===== config.mk =====
export PLATFORM = ihp-sg13g2
export DESIGN_NAME = demultiplexador_tdm
export DESIGN_NICKNAME = d
export VERILOG_FILES = /design/src/rtl/demultiplexador_tdm_pkg.sv /design/src/rtl/demultiplexador_tdm_banco_registros.sv /design/src/rtl/demultiplexador_tdm.sv
export SDC_FILE = /design/constraint.sdc
export NUM_CORES = 1
export LEC_CHECK = 0
export BUFFER_PORTS_ARGS = -buffer_cell sg13g2_buf_4
export CAP_MARGIN = 5
export CORE_ASPECT_RATIO = 0.75
export CORE_UTILIZATION = 49
export CTS_CLUSTER_DIAMETER = 40
export DETAILED_ROUTE_END_ITERATION = 16
export GPL_TIMING_DRIVEN = 1
export HOLD_SLACK_MARGIN = 0.1
export PLACE_DENSITY = 0.82
export SETUP_SLACK_MARGIN = 0.1
export SYNTH_ARGS = -nofsm -noshare
export SYNTH_HDL_FRONTEND = slang
export SYNTH_SLANG_ARGS = --single-unit

===== constraint.sdc =====
create_clock -name clk -period 0.9 [get_ports clk]
set_input_delay 0.09 -clock clk [delete_from_list [all_inputs] [get_ports clk]]
set_output_delay 0.09 -clock clk [all_outputs]
set_load 0.005 [all_outputs]

===== src/rtl/demultiplexador_tdm_pkg.sv =====
// demultiplexador_tdm_pkg: shared channel count, FSM state and origin tag types for the TDM select/demux path
package demultiplexador_tdm_pkg;
  localparam int N_CANAIS = 8;
  typedef enum logic {OCIOSO, RECEBENDO} estado_t;
  typedef logic [2:0] origem_t;
endpackage


===== src/rtl/demultiplexador_tdm_banco_registros.sv =====
// banco_registros: 8 x LARGURA register bank; clk, reset (sync high), we, addr, din in; q flat bank out (channel i at q[i*LARGURA +: LARGURA])
module banco_registros
  import demultiplexador_tdm_pkg::*;
#(
  parameter int LARGURA = 4
) (
  input  logic                          clk,
  input  logic                          reset,
  input  logic                          we,
  input  logic [2:0]                    addr,
  input  logic [LARGURA-1:0]            din,
  output logic [N_CANAIS*LARGURA-1:0]   q
);
  always_ff @(posedge clk)
    if (reset) q <= '0;
    else if (we) q[addr*LARGURA +: LARGURA] <= din;
endmodule


===== src/rtl/demultiplexador_tdm.sv =====
// demultiplexador_tdm: rebuilds 8 channels from a tagged TDM stream; in clk, reset, ENTRADA, ORIGEM, VALIDO, LIMPA_ERRO; out D0..D7, PREENCHIDO, QUADRO_OK, ERRO
module demultiplexador_tdm
  import demultiplexador_tdm_pkg::*;
#(
  parameter int LARGURA = 4
) (
  input  logic               clk,
  input  logic               reset,
  input  logic [LARGURA-1:0] ENTRADA,
  input  logic [2:0]         ORIGEM,
  input  logic               VALIDO,
  input  logic               LIMPA_ERRO,
  output logic [LARGURA-1:0] D0,
  output logic [LARGURA-1:0] D1,
  output logic [LARGURA-1:0] D2,
  output logic [LARGURA-1:0] D3,
  output logic [LARGURA-1:0] D4,
  output logic [LARGURA-1:0] D5,
  output logic [LARGURA-1:0] D6,
  output logic [LARGURA-1:0] D7,
  output logic [7:0]         PREENCHIDO,
  output logic               QUADRO_OK,
  output logic               ERRO
);
  logic [N_CANAIS*LARGURA-1:0] q;
  estado_t estado, estado_n;
  origem_t esperado, esperado_n;
  logic [7:0] preenchido_n;
  logic quadro_ok_n, erro_ev;
  banco_registros #(.LARGURA(LARGURA)) u_banco (
    .clk(clk), .reset(reset), .we(VALIDO), .addr(ORIGEM), .din(ENTRADA), .q(q)
  );
  assign D0 = q[0*LARGURA +: LARGURA];
  assign D1 = q[1*LARGURA +: LARGURA];
  assign D2 = q[2*LARGURA +: LARGURA];
  assign D3 = q[3*LARGURA +: LARGURA];
  assign D4 = q[4*LARGURA +: LARGURA];
  assign D5 = q[5*LARGURA +: LARGURA];
  assign D6 = q[6*LARGURA +: LARGURA];
  assign D7 = q[7*LARGURA +: LARGURA];
  // ORIGEM 0 always opens a new frame; it is only an error when it interrupts one in progress
  always_comb begin
    estado_n = estado;
    esperado_n = esperado;
    preenchido_n = PREENCHIDO;
    quadro_ok_n = 1'b0;
    erro_ev = 1'b0;
    if (VALIDO) begin
      if (estado == RECEBENDO && ORIGEM == esperado) begin
        preenchido_n = PREENCHIDO | (8'b1 << ORIGEM);
        esperado_n = esperado + 3'd1;
        quadro_ok_n = ORIGEM == 3'd7;
        estado_n = ORIGEM == 3'd7 ? OCIOSO : RECEBENDO;
      end else if (ORIGEM == 3'd0) begin
        erro_ev = estado == RECEBENDO;
        preenchido_n = 8'h01;
        esperado_n = 3'd1;
        estado_n = RECEBENDO;
      end else begin
        erro_ev = 1'b1;
        estado_n = OCIOSO;
      end
    end
  end
  always_ff @(posedge clk)
    if (reset) begin
      estado <= OCIOSO;
      esperado <= 3'd0;
      PREENCHIDO <= 8'h00;
      QUADRO_OK <= 1'b0;
      ERRO <= 1'b0;
    end else begin
      estado <= estado_n;
      esperado <= esperado_n;
      PREENCHIDO <= preenchido_n;
      QUADRO_OK <= quadro_ok_n;
      ERRO <= erro_ev | (ERRO & ~LIMPA_ERRO);
    end
endmodule

---- Yosys cells after proc, flatten, opt, wreduce, memory -nomap -nowiden ----
Cells that the tools add are included.
W data, S select, Z words.
word-level totals
  bits in registers ....................... 46
  bits of input ports ..................... 11
  output and inout bits ................... 42
  logic and storage cells ................. 35
cells by class
  add/sub/neg operators ................... 2
  equal/unequal tests ..................... 2
  shift-type cells ........................ 3
  muxes and demuxes ....................... 11
  bitwise operators ....................... 6
  reductions and logical operators ........ 5
operator list
  cell                       count
  $neg A5 Y34                1
  $shift A4 B34 Y32 const A  1
  $shiftx A4 B34 Y32         1
  $bwmux W32                 1
  $mux W8                    2
  $or A8 B8 Y8               1
  $shl A1 B3 Y8 const A      1
  $mux W1                    6
  $mux W3                    2
  $add A3 B1 Y3 const B      1
  $eq A3 B3 Y1               1
  $eq A3 B3 Y1 const B       1
  $logic_not A3 Y1           1
  $not A1 Y1                 3
  $reduce_or A3 Y1           1
  $reduce_and A2 Y1          1
  $reduce_bool A2 Y1         1
  $and A1 B1 Y1              1
  $logic_and A1 B1 Y1        1
  $or A1 B1 Y1               1

---- Depth between registers and ports, before layout ----
Gate-level depths: netlist of the first run.
  depth in word-level cells ............... 5
  depth in mapped cells ................... 6
  mapped depth without buffers ............ 4

---- Cells and area by module ----
Synthesis of the first run repeated with hierarchy kept, for this count alone.
unflattened totals
  cells, all modules ...................... 196
  area, all modules ....................... 3928.1 um^2
by module, submodules not included
  module               instances  cells each  area each (um^2)  seq. area each (um^2)
  banco_registros      1          118         2627.3            1567.6
  demultiplexador_tdm  1          78          1300.9            685.8

---- Least setup slack after synthesis of the first run ----
OpenSTA, ideal clock, no wires.
  path type ............................... register to register
  from .................................... register esperado[1]
  to ...................................... register PREENCHIDO[1]
  library setup time ...................... 128 ps
  data arrival time ....................... 846 ps
  path slack .............................. -74 ps
  stages on the path, launching flop included .. 6
  cells stage by stage .................... dfrbpq_1 -> xnor2_1 -> and4_2 -> buf_8 -> nand2b_2 -> o21ai_1
on the way
  word-level cells in the longest chain between the ends .. 4
  elaborated cells between the ends (all ways) .. 5
ends and longest elaborated chain
  element                              RTL line                   RTL
  from (decl)                          demultiplexador_tdm.sv:27  origem_t esperado, esperado_n;
  from (signal assigned)               demultiplexador_tdm.sv:74  esperado <= esperado_n;
  $eq A3 B3 Y1 *                       demultiplexador_tdm.sv:49  if (estado == RECEBENDO && ORIGEM == esperado) begin
  $logic_and A1 B1 Y1 *                demultiplexador_tdm.sv:49
  $reduce_bool A2 Y1 (no source line)  -
  $reduce_and A2 Y1 (no source line)   -
  to (signal assigned)                 demultiplexador_tdm.sv:75  PREENCHIDO <= preenchido_n;
  to (decl)                            demultiplexador_tdm.sv:21  output logic [7:0] PREENCHIDO,
Mark *: on every way between the ends. The rest lies on a longest branch, timed or not.
A chain may end at the register's enable or synchronous reset.

---- Worst setup path in the final report of the first run ----
  from .................................... register esperado[2]
  to ...................................... register QUADRO_OK
on the way
  word-level cells in the longest chain between the ends .. 4
ends and longest elaborated chain
  element                            RTL line                   RTL
  $eq A3 B3 Y1                       demultiplexador_tdm.sv:49
  $logic_and A1 B1 Y1                demultiplexador_tdm.sv:49
  $not A1 Y1 (no source line)        -
  $reduce_or A3 Y1 (no source line)  -
  to (signal assigned)               demultiplexador_tdm.sv:76  QUADRO_OK <= quadro_ok_n;
  to (decl)                          demultiplexador_tdm.sv:22  output logic QUADRO_OK,
No other way between the ends.

==> run_results.csv, run 1 <==
group,metric,value,unit
logic_synthesis,ys_ff_latch,46,
route,avgViaCountPerCell,5.23,
route,totalWireLength,8080,um
power_and_ir_drop,p_int,3.36,mW
logic_synthesis,ys_seq_area_share,56.8,%
clock_network,htree_levels,3,
timing,min_period,927,ps
power_and_ir_drop,leakagePower,176,nW
timing,max_freq,1080,MHz
critical_path,critical_path_required,1000,ps
job,maxCapViolations,0,
timing,hold_viol,0,
route,drtAntennaViolNets,0,
timing,slew_headroom,91.6,%
cells_and_area,n_antenna_cell,0,
route,first_iter_violations,86,
clock_network,cts_made_buffers,9,
placed_design,place_ws,-39.0,ps
timing,rsz0062_at_grt,"true",
route,drt_pre_antenna_iters,4,
cells_and_area,final_nets,393,
logic_synthesis,netlist_instances,241,
route,route.detailed.drc,0,
floorplanning,start_util,50.9,%
critical_path,rrSetupSlack,-30,ps
floorplanning,die_h,113,um
clock_network,tritoncts,"done",
floorplanning,core,0.00780,mm^2
timing,period_share,103,%
power_and_ir_drop,switching_share,15.2,%
timing,worst_slack,-26.7,ps
critical_path,reg2reg_from,"esperado[2]",
grt,track_usage,7.52,%
timing,slew_violations,0,
critical_path,crit_path_end_kind,"flip-flop",
grt,grt_pass1_vias,2112,
clock_network,cts_sinks,46,
timing,worst_slew_pin_slew,212,ps
placed_design,placed_cell_area,0.00519,mm^2
timing,drv_fanout,0,
critical_path,ff2ff_path_depth,5,
floorplanning,tapCellCount,0,
cells_and_area,layout-drive-gt1-share,21.2,%
floorplanning,fp.dieArea,0.0157,mm^2
placed_design,dp_hpwl,6400,um
route,vias,2023,
timing,fin_worst_skew,4.05,ps
power_and_ir_drop,comb_power_share,6.8,%
critical_path,arrival,1030,ps
power_and_ir_drop,p_per_area,712,mW/mm^2
power_and_ir_drop,power.share.clock,22.2,%
critical_path,path_depth,5,
run_status,outcome,"finished, violations left",
logic_synthesis,avgSynthCellArea,16.5,um^2
min_path,hold_class,"input port to flip-flop",
power_and_ir_drop,peakVddDrop,9.42,mV
clock_network,clock_latency,220,ps
floorplanning,rows,20,
route,wl_per_cell,20.9,um
cells_and_area,area_growth,40.1,%
critical_path,cp_num_buf_inv,1,
critical_path,crit_fanout,8,
critical_path,r2r_end,"QUADRO_OK",
logic_synthesis,ys.flop_type,"dfrbpq_1",
floorplanning,die_w,139,um
critical_path,critPathSlowestCell,"and4_2",
logic_synthesis,ys.warnings.count,1,
critical_path,cp_top_family,"simple AND/OR/NAND/NOR gates",
grt,overflow,0,
clock_network,root_buffer,"buf_4",
cells_and_area,final_area,0.00556,mm^2
timing,final-setup-viol-count,5,
placed_design,place.gp.congestion,0.503,
clock_network,cts_buffer_depth,2,
critical_path,crit_end,"QUADRO_OK",
grt,antenna_found_initial,0,
logic_synthesis,synth_area,0.00397,mm^2
critical_path,crit_path_cell_trace,"xnor2_1 -> and4_2 -> nand2b_2 -> buf_1 -> nor2_2",
grt,grt_pass1_wl,13200,um
critical_path,critPathLaunch,"esperado[2]",
grt,grt_max_degree,9,
floorplanning,io_pins,53,
critical_path,cpPeakStageDelay,230,ps
power_and_ir_drop,p_sw,0.601,mW
critical_path,cp-start-kind,"flip-flop",
clock_network,clkTransAtPathRegs,40,ps
run_status,violations,"setup timing",
power_and_ir_drop,p_seq_share,71.1,%
critical_path,criticalPathCategory,"flip-flop to flip-flop",
logic_synthesis,synth.distinct_cells,25,
placed_design,port_buffers,52,
-- final cells by class --
class | count | area (um^2)
inverter | 7 | 38.1
sequential | 46 | 2260
clock buffer | 14 | 167
timing repair buffer | 98 | 1200
fill | 363 | 2240
tie | 46 | 334
multi-input combinational | 174 | 1550
clock inverter | 2 | 10.9
-- how the worst min path moves through the flow --
stage / depth (start not counted) / end / slack, ps / startpoint
floorplan: 2 / u_banco.q[0] / 200 / ENTRADA[0]
global placement: 2 / u_banco.q[3] / 250 / reset
detailed placement: 2 / u_banco.q[3] / 250 / reset
CTS: 3 / esperado[0] / 100 / reset
global route: 3 / esperado[0] / 110 / reset
finish: 3 / esperado[0] / 120 / reset
-- power by group through the flow --
stage / clock [mW] / combinational, mW / sequential (mW)
after floorplan: 0 / 0.115 / 2.85
after global placement: 0 / 0.239 / 2.85
after detailed placement: 0 / 0.244 / 2.85
after CTS: 0.905 / 0.263 / 2.81
after global routing: 0.983 / 0.298 / 2.81
final: 0.877 / 0.268 / 2.81
-- placed cells by master (no fill, tap or decap) --
cell type,instances
and4_2,1
a21oi_2,2
a21o_1,4
nand3_1,2
nor2b_1,9
a221oi_1,1
nor2_1,10
nor3_1,3
buf_8,2
o21ai_1,34
inv_1,9
a21oi_1,34
nand4_1,2
and2_1,2
dlygate4sd3_1,6
buf_2,8
dfrbpq_1,43
nand2_1,51
buf_1,33
tiehi,46
dfrbpq_2,3
nand3b_1,3
nand2b_2,2
buf_4,63
or2_1,5
xnor2_1,3
nor2_2,1
nand2b_1,5
-- metrics by stage --
| stage | setup TNS (ps) | cells | power [mW] | utilization, % | hold slack, ps |
|---|---|---|---|---|---|
| after global placement | 0 | 359 | 3.09 | 66.5 | 246 |
| after global routing | -698 | 387 | 4.09 | 71.3 | 108 |
| after CTS | -9.44 | 384 | 3.98 | 70.8 | 105 |
| after floorplan | -80.5 | 286 | 2.96 | - | 196 |
| after detailed placement | -223 | 359 | 3.10 | 66.5 | 246 |
| final | -48.4 | 387 | 3.96 | 71.3 | 116 |
-- registers in the layout (all words and copies together) (netlist names) --
| name | count |
|---|---|
| PREENCHIDO | 8 |
| estado | 1 |
| esperado | 3 |
| u_banco.q | 32 |
| QUADRO_OK | 1 |
| ERRO | 1 |
-- routing by layer --
metal,track usage [%],vias up,wire length (um)
Metal5,0,-,0
Metal4,0,0,366
Metal3,12.3,51,3790
Metal2,18.8,876,3920
Metal1,-,1096,-
-- logic make-up after synthesis --
kind of cell              after synthesis  synth area share (%)
other                                   1                 0.183
and+or+nand+nor                        96                  19.9
DFF                                    46                  56.8
buffers and inverters                  20                  4.39
AOI/OAI and AO/OA                      75                  17.6
xor gates and xnor gates                3                  1.10
-- cells in the mapped netlist, drive strengths merged (2+ instances only) --
cell type	n	share of area (%)
nand2	51	9.3
buf	12	3.1
nand3	2	0.46
xnor2	3	1.1
or2	5	1.1
nand2b	7	1.9
nor2	11	2.0
o21ai	34	7.8
inv	7	0.96
nor2b	9	2.1
dfrbpq	46	57
a21o	4	1.3
nor3	3	0.69
and2	2	0.46
nand4	2	0.55
nand3b	3	0.96
a21oi	36	8.2
-- worst min-delay path: cells and delay by family --
kind	cells	cell delay, ps
compound gates	1	40
buf+inv	2	170
-- timing repair --
action | in CTS | in global routing
hold buffers | 6 | 0
endpoints found under the setup margin | 13 | 13
hold endpoints to repair | 33 | 0
pin swaps | 3 | 5
gates cloned | 0 | 0
resized for setup | 6 | 3
setup buffers | 3 | 3
No activity file was read; power rests on OpenSTA's default activity.
==> run 2: changes to the inputs <==
Settings changed: SETUP_SLACK_MARGIN 0.1 to default.
==> run 2 against run 1 <==
The flow still finishes with violations (setup timing). Core utilization decreased by 1.4 points. Maximum frequency rose by 0.90%. Final cell count is 1.8% lower. Final area decreased by 2.0%. Via count is 2.3% higher. Clock-buffer cell count unchanged. Global-route usage up 0.42 points. Worst setup slack improved by 8.3 ps.
==> run_results.csv, run 2 (synthesis results as in run 1) <==
group,metric,value,unit
placed_design,dp_hpwl,6790,um
timing,min_period,918,ps
cells_and_area,fillers,379,
route,first_iter_violations,122,
timing,slew_headroom,91.3,%
grt,overflow,0,
critical_path,crit_path_cell_trace,"xnor2_1 -> and4_2 -> nand2b_2 -> buf_1 -> nor2_2",
run_status,outcome,"finished, violations left",
floorplanning,start_util,50.9,%
run_status,violations,"setup timing",
clock_network,cts_made_buffers,9,
floorplanning,die_w,139,um
placed_design,place.gp.congestion,0.523,
clock_network,htree_levels,3,
grt,grt_pass1_vias,2064,
cells_and_area,final_util,69.9,%
timing,drv_fanout,0,
route,drtAntennaViolNets,0,
cells_and_area,top_register,"u_banco.q",
timing,worst_slew_pin_slew,219,ps
grt,antenna_found_initial,0,
timing,hold_viol,0,
power_and_ir_drop,peakVddDrop,10.1,mV
cells_and_area,layout_commonest_cell,"buf_4",
grt,track_usage,7.94,%
critical_path,cpPeakStageDelay,220,ps
cells_and_area,n_antenna_cell,0,
clock_network,tritoncts,"done",
route,wl_per_cell,22.8,um
critical_path,critical_path_required,1020,ps
timing,worst_slack,-18.4,ps
cells_and_area,layout-drive-gt1-share,19.7,%
clock_network,clock_latency,240,ps
critical_path,crit_path_end_kind,"flip-flop",
floorplanning,core,0.00780,mm^2
timing,period_share,102,%
timing,fin_worst_skew,2.38,ps
min_path,hold_class,"input port to flip-flop",
critical_path,rrSetupSlack,-20,ps
clock_network,cts_buffer_depth,2,
floorplanning,die_h,113,um
cells_and_area,final_nets,386,
floorplanning,tapCellCount,0,
route,totalWireLength,8670,um
clock_network,cts_sinks,46,
floorplanning,fp.dieArea,0.0157,mm^2
critical_path,cp-start-kind,"flip-flop",
floorplanning,io_pins,53,
power_and_ir_drop,leakagePower,180,nW
route,avgViaCountPerCell,5.45,
timing,final-setup-viol-count,4,
clock_network,root_buffer,"buf_4",
route,vias,2070,
job,maxCapViolations,0,
cells_and_area,reg.largest.list,"u_banco.q: 32 flops, PREENCHIDO: 8 flops, esperado: 3 flops",
timing,rsz0062_at_grt,"true",
grt,grt_max_degree,9,
critical_path,arrival,1040,ps
route,route.detailed.drc,0,
placed_design,place_ws,-30.3,ps
placed_design,port_buffers,52,
critical_path,criticalPathCategory,"flip-flop to flip-flop",
cells_and_area,area_growth,37.3,%
grt,grt_pass1_wl,13700,um
clock_network,clkTransAtPathRegs,50,ps
timing,slew_violations,0,
floorplanning,rows,20,
cells_and_area,final_cell_mix,"61 x buf_4, 51 x nand2_1, 46 x tiehi",
critical_path,crit_fanout,8,
critical_path,critPathSlowestCell,"and4_2",
route,drt_pre_antenna_iters,4,
cells_and_area,largest_register_ff_count,32,
timing,max_freq,1090,MHz
power_and_ir_drop,p_per_area,729,mW/mm^2
run 2: routing by layer:
layer / part of all wire (%) / routed length (um) / vias to the layer above / global-route usage, %
Metal4: 3.2 / 277 / 0 / 0.279
Metal2: 53 / 4570 / 929 / 20.8
Metal1: - / - / 1074 / -
Metal5: 0 / 0 / - / 0
Metal3: 44 / 3820 / 67 / 12.0
run 2: worst paths after layout:
kind | from | end | cells after the start
setup / recovery | esperado[2] | QUADRO_OK | 5
hold / removal | VALIDO | estado | 3
setup reg to reg | esperado[2] | QUADRO_OK | 5
hold reg to reg | u_banco.q[2] | u_banco.q[2] | 2
run 2: report_power, final:
group	switching, mW	internal, mW	total [mW]
sequential	0.0134	2.80	2.81
clock	0.464	0.436	0.900
combinational	0.149	0.111	0.260
total	0.626	3.35	3.97
run 2: critical path: cells and delay by family (launching register included):
kind                   cells  cell delay (ps)
XOR/XNOR                   1              100
flip-flops                 1              200
buffers and inverters      1              110
AND/OR/NAND/NOR            3              390
run 2: timing repair:
action,CTS,global route
resized for setup,3,1
hold buffers,6,0
setup buffers,1,2
hold endpoints to repair,34,0
setup endpoints to repair,10,13
pin swaps,5,5
run 2: per-stage QoR:
step / power (mW) / std cells / instance area [um^2] / hold slack (ps) / TNS [ps]
final: 3.97 / 380 / 5450 / 127 / -38.5
after global routing: 4.09 / 380 / 5450 / 112 / -929
after CTS: 3.98 / 378 / 5430 / 110 / -64.1
after detailed placement: 3.09 / 355 / 5150 / 290 / -160
after global placement: 3.08 / 355 / 5150 / 283 / -0.147
after floorplan: 2.96 / 286 / 4300 / 196 / -86.0
run 2: final cells by class:
| class | instances | area, um^2 | share of cell area, % |
|---|---|---|---|
| clock buffers | 14 | 167 | 3.06 |
| multi-input cells | 174 | 1540 | 28.2 |
| flip-flops and latches | 46 | 2260 | 41.4 |
| inverters | 7 | 38.1 | 0.699 |
| tie cells | 46 | 334 | 6.12 |
| repair buffers | 91 | 1100 | 20.3 |
| clock inverters | 2 | 10.9 | 0.200 |
==> run 3: changes to the inputs <==
Settings changed: CTS_BUF_LIST from default to sg13g2_buf_16, CTS_CLUSTER_SIZE from default to 6.
==> run 3 against run 2 <==
The run still ends with setup timing unresolved. Final cell count is 1.6% lower. Non-clock buffer count is 6 lower. Clock power grew 140%. Hold slack better by 14 ps. Clock skew about the same.
==> run_results.csv, run 3 (synthesis results as in run 1) <==
group,metric,value,unit
floorplanning,fp.dieArea,0.0157,mm^2
floorplanning,die_h,113,um
timing,max_freq,1080,MHz
clock_network,clock_latency,160,ps
clock_network,cts_sinks,46,
route,wl_per_cell,23.0,um
timing,final-setup-viol-count,5,
cells_and_area,n_antenna_cell,0,
run_status,outcome,"finished, violations left",
grt,grt_pass1_wl,13700,um
timing,fin_worst_skew,2.03,ps
timing,worst_slack,-23.6,ps
cells_and_area,largest_register_ff_count,32,
clock_network,cts_made_buffers,9,
critical_path,crit_path_cell_trace,"xnor2_1 -> and4_2 -> nand2b_2 -> o21ai_1",
power_and_ir_drop,total_power,5.20,mW
critical_path,crit_fanout,8,
power_and_ir_drop,switching_share,15.5,%
route,totalWireLength,8610,um
critical_path,critPathSlowestCell,"and4_2",
route,vias,2036,
power_and_ir_drop,power.share.clock,40.8,%
power_and_ir_drop,p_int,4.39,mW
floorplanning,core,0.00780,mm^2
power_and_ir_drop,p_sw,0.806,mW
timing,drv_fanout,0,
timing,slew_headroom,91.2,%
min_path,hold_path_depth,3,
clock_network,cts_buffer_depth,2,
grt,overflow,0,
critical_path,critical_path_required,920,ps
run_status,violations,"setup timing",
clock_network,htree_levels,3,
floorplanning,io_pins,53,
timing,hold_viol,0,
timing,rsz0062_at_grt,"true",
cells_and_area,final_nets,380,
cells_and_area,reg.largest.list,"u_banco.q: 32 flops, PREENCHIDO: 8 flops, esperado: 3 flops",
timing,worst_slew_pin_slew,220,ps
timing,slew_violations,0,
floorplanning,tapCellCount,0,
clock_network,tritoncts,"done",
route,drtAntennaViolNets,0,
clock_network,clkTransAtPathRegs,20,ps
cells_and_area,layout-drive-gt1-share,20.1,%
grt,antenna_found_initial,0,
route,first_iter_violations,98,
route,route.detailed.drc,0,
power_and_ir_drop,p_seq_share,54.5,%
floorplanning,rows,20,
cells_and_area,fillers,362,
placed_design,place.gp.congestion,0.523,
critical_path,criticalPathCategory,"flip-flop to flip-flop",
cells_and_area,final_cell_mix,"52 x buf_4, 51 x nand2_1, 46 x tiehi",
timing,min_period,924,ps
cells_and_area,layout_commonest_cell,"buf_4",
placed_design,port_buffers,52,
power_and_ir_drop,leakagePower,177,nW
power_and_ir_drop,comb_power_share,4.7,%
critical_path,arrival,940,ps
cells_and_area,top_register,"u_banco.q",
critical_path,cp-start-kind,"flip-flop",
critical_path,crit_path_end_kind,"flip-flop",
grt,grt_max_degree,9,
power_and_ir_drop,p_per_area,923,mW/mm^2
clock_network,root_buffer,"buf_16",
timing,setup-tns-final,-69.5,ps
floorplanning,die_w,139,um
route,avgViaCountPerCell,5.44,
job,maxCapViolations,0,
floorplanning,start_util,50.9,%
min_path,hold_class,"input port to flip-flop",
route,drt_pre_antenna_iters,4,
timing,period_share,103,%
power_and_ir_drop,peakVddDrop,17.2,mV
critical_path,ff2ff_path_depth,4,
critical_path,cpPeakStageDelay,230,ps
placed_design,dp_hpwl,6790,um
grt,track_usage,8.00,%
grt,grt_pass1_vias,2082,
clock_network,ctsHoldBuffers,0,
timing,fin_hold_ws,141,ps
cells_and_area,area_growth,41.7,%
[run 3: cell count changes in the layout (fill, tap and decap cells not counted), sizes merged]
cell         delta
buf             -5
dlygate4sd3     -6
inv             +5
[run 3: final timing paths]
path                                   start  slack, ps       endpoint
worst min-delay path              ENTRADA[3]        140   u_banco.q[3]
worst max-delay path             esperado[0]        -20  PREENCHIDO[4]
worst max register to register   esperado[0]        -20  PREENCHIDO[4]
worst min register to register  u_banco.q[2]        290   u_banco.q[2]
[run 3: routing by layer]
| layer | global-route usage, % | vias to the layer above | wire length [um] |
|---|---|---|---|
| Metal1 | - | 1057 | - |
| Metal2 | 19.9 | 935 | 4470 |
| Metal3 | 12.9 | 44 | 3880 |
| Metal4 | 0.217 | 0 | 264 |
| Metal5 | 0 | - | 0 |
[run 3: timing repair]
action | CTS | global route
endpoints found under the setup margin | 10 | 13
gates resized for setup | 1 | 3
pin swaps | 4 | 4
setup buffers | 3 | 1
[run 3: power by group through the flow]
stage                     clock network (mW)  registers [mW]  logic, mW
after floorplan                            0            2.85      0.115
after global placement                     0            2.85      0.230
after detailed placement                   0            2.85      0.236
after CTS                               2.14            2.83      0.238
after global routing                    2.21            2.83      0.270
final                                   2.12            2.83      0.243
[run 3: critical path: cells and delay by family (launching register included)]
kind / cells / cell delay, ps
xor gates and xnor gates: 1 / 90
DFF: 1 / 190
AOI/OAI and AO/OA: 1 / 140
and+or+nand+nor: 2 / 360
[run 3: final cells by class]
type	instances	area, um^2	area share, %
tie cells	46	334	5.93
flip-flops and latches	46	2260	40.1
multi-input cells	174	1540	27.4
clock buffers	9	408	7.26
repair buffers	85	1010	17.9
clock inverters	7	38.1	0.677
inverters	7	38.1	0.677
[run 3: per-stage QoR]
| step | setup slack (ps) | utilization (%) | area, um^2 | instances |
|---|---|---|---|---|
| 2_1_floorplan | -12.3 | - | 4300 | 286 |
| 3_3_place_gp | -0.147 | 66.0 | 5150 | 355 |
| 3_5_place_dp | -30.3 | 66.0 | 5150 | 355 |
| 4_1_cts | -17.2 | 72.0 | 5620 | 374 |
| 5_1_grt | -109 | 72.1 | 5630 | 374 |
| 6_report | -23.6 | 72.1 | 5630 | 374 |
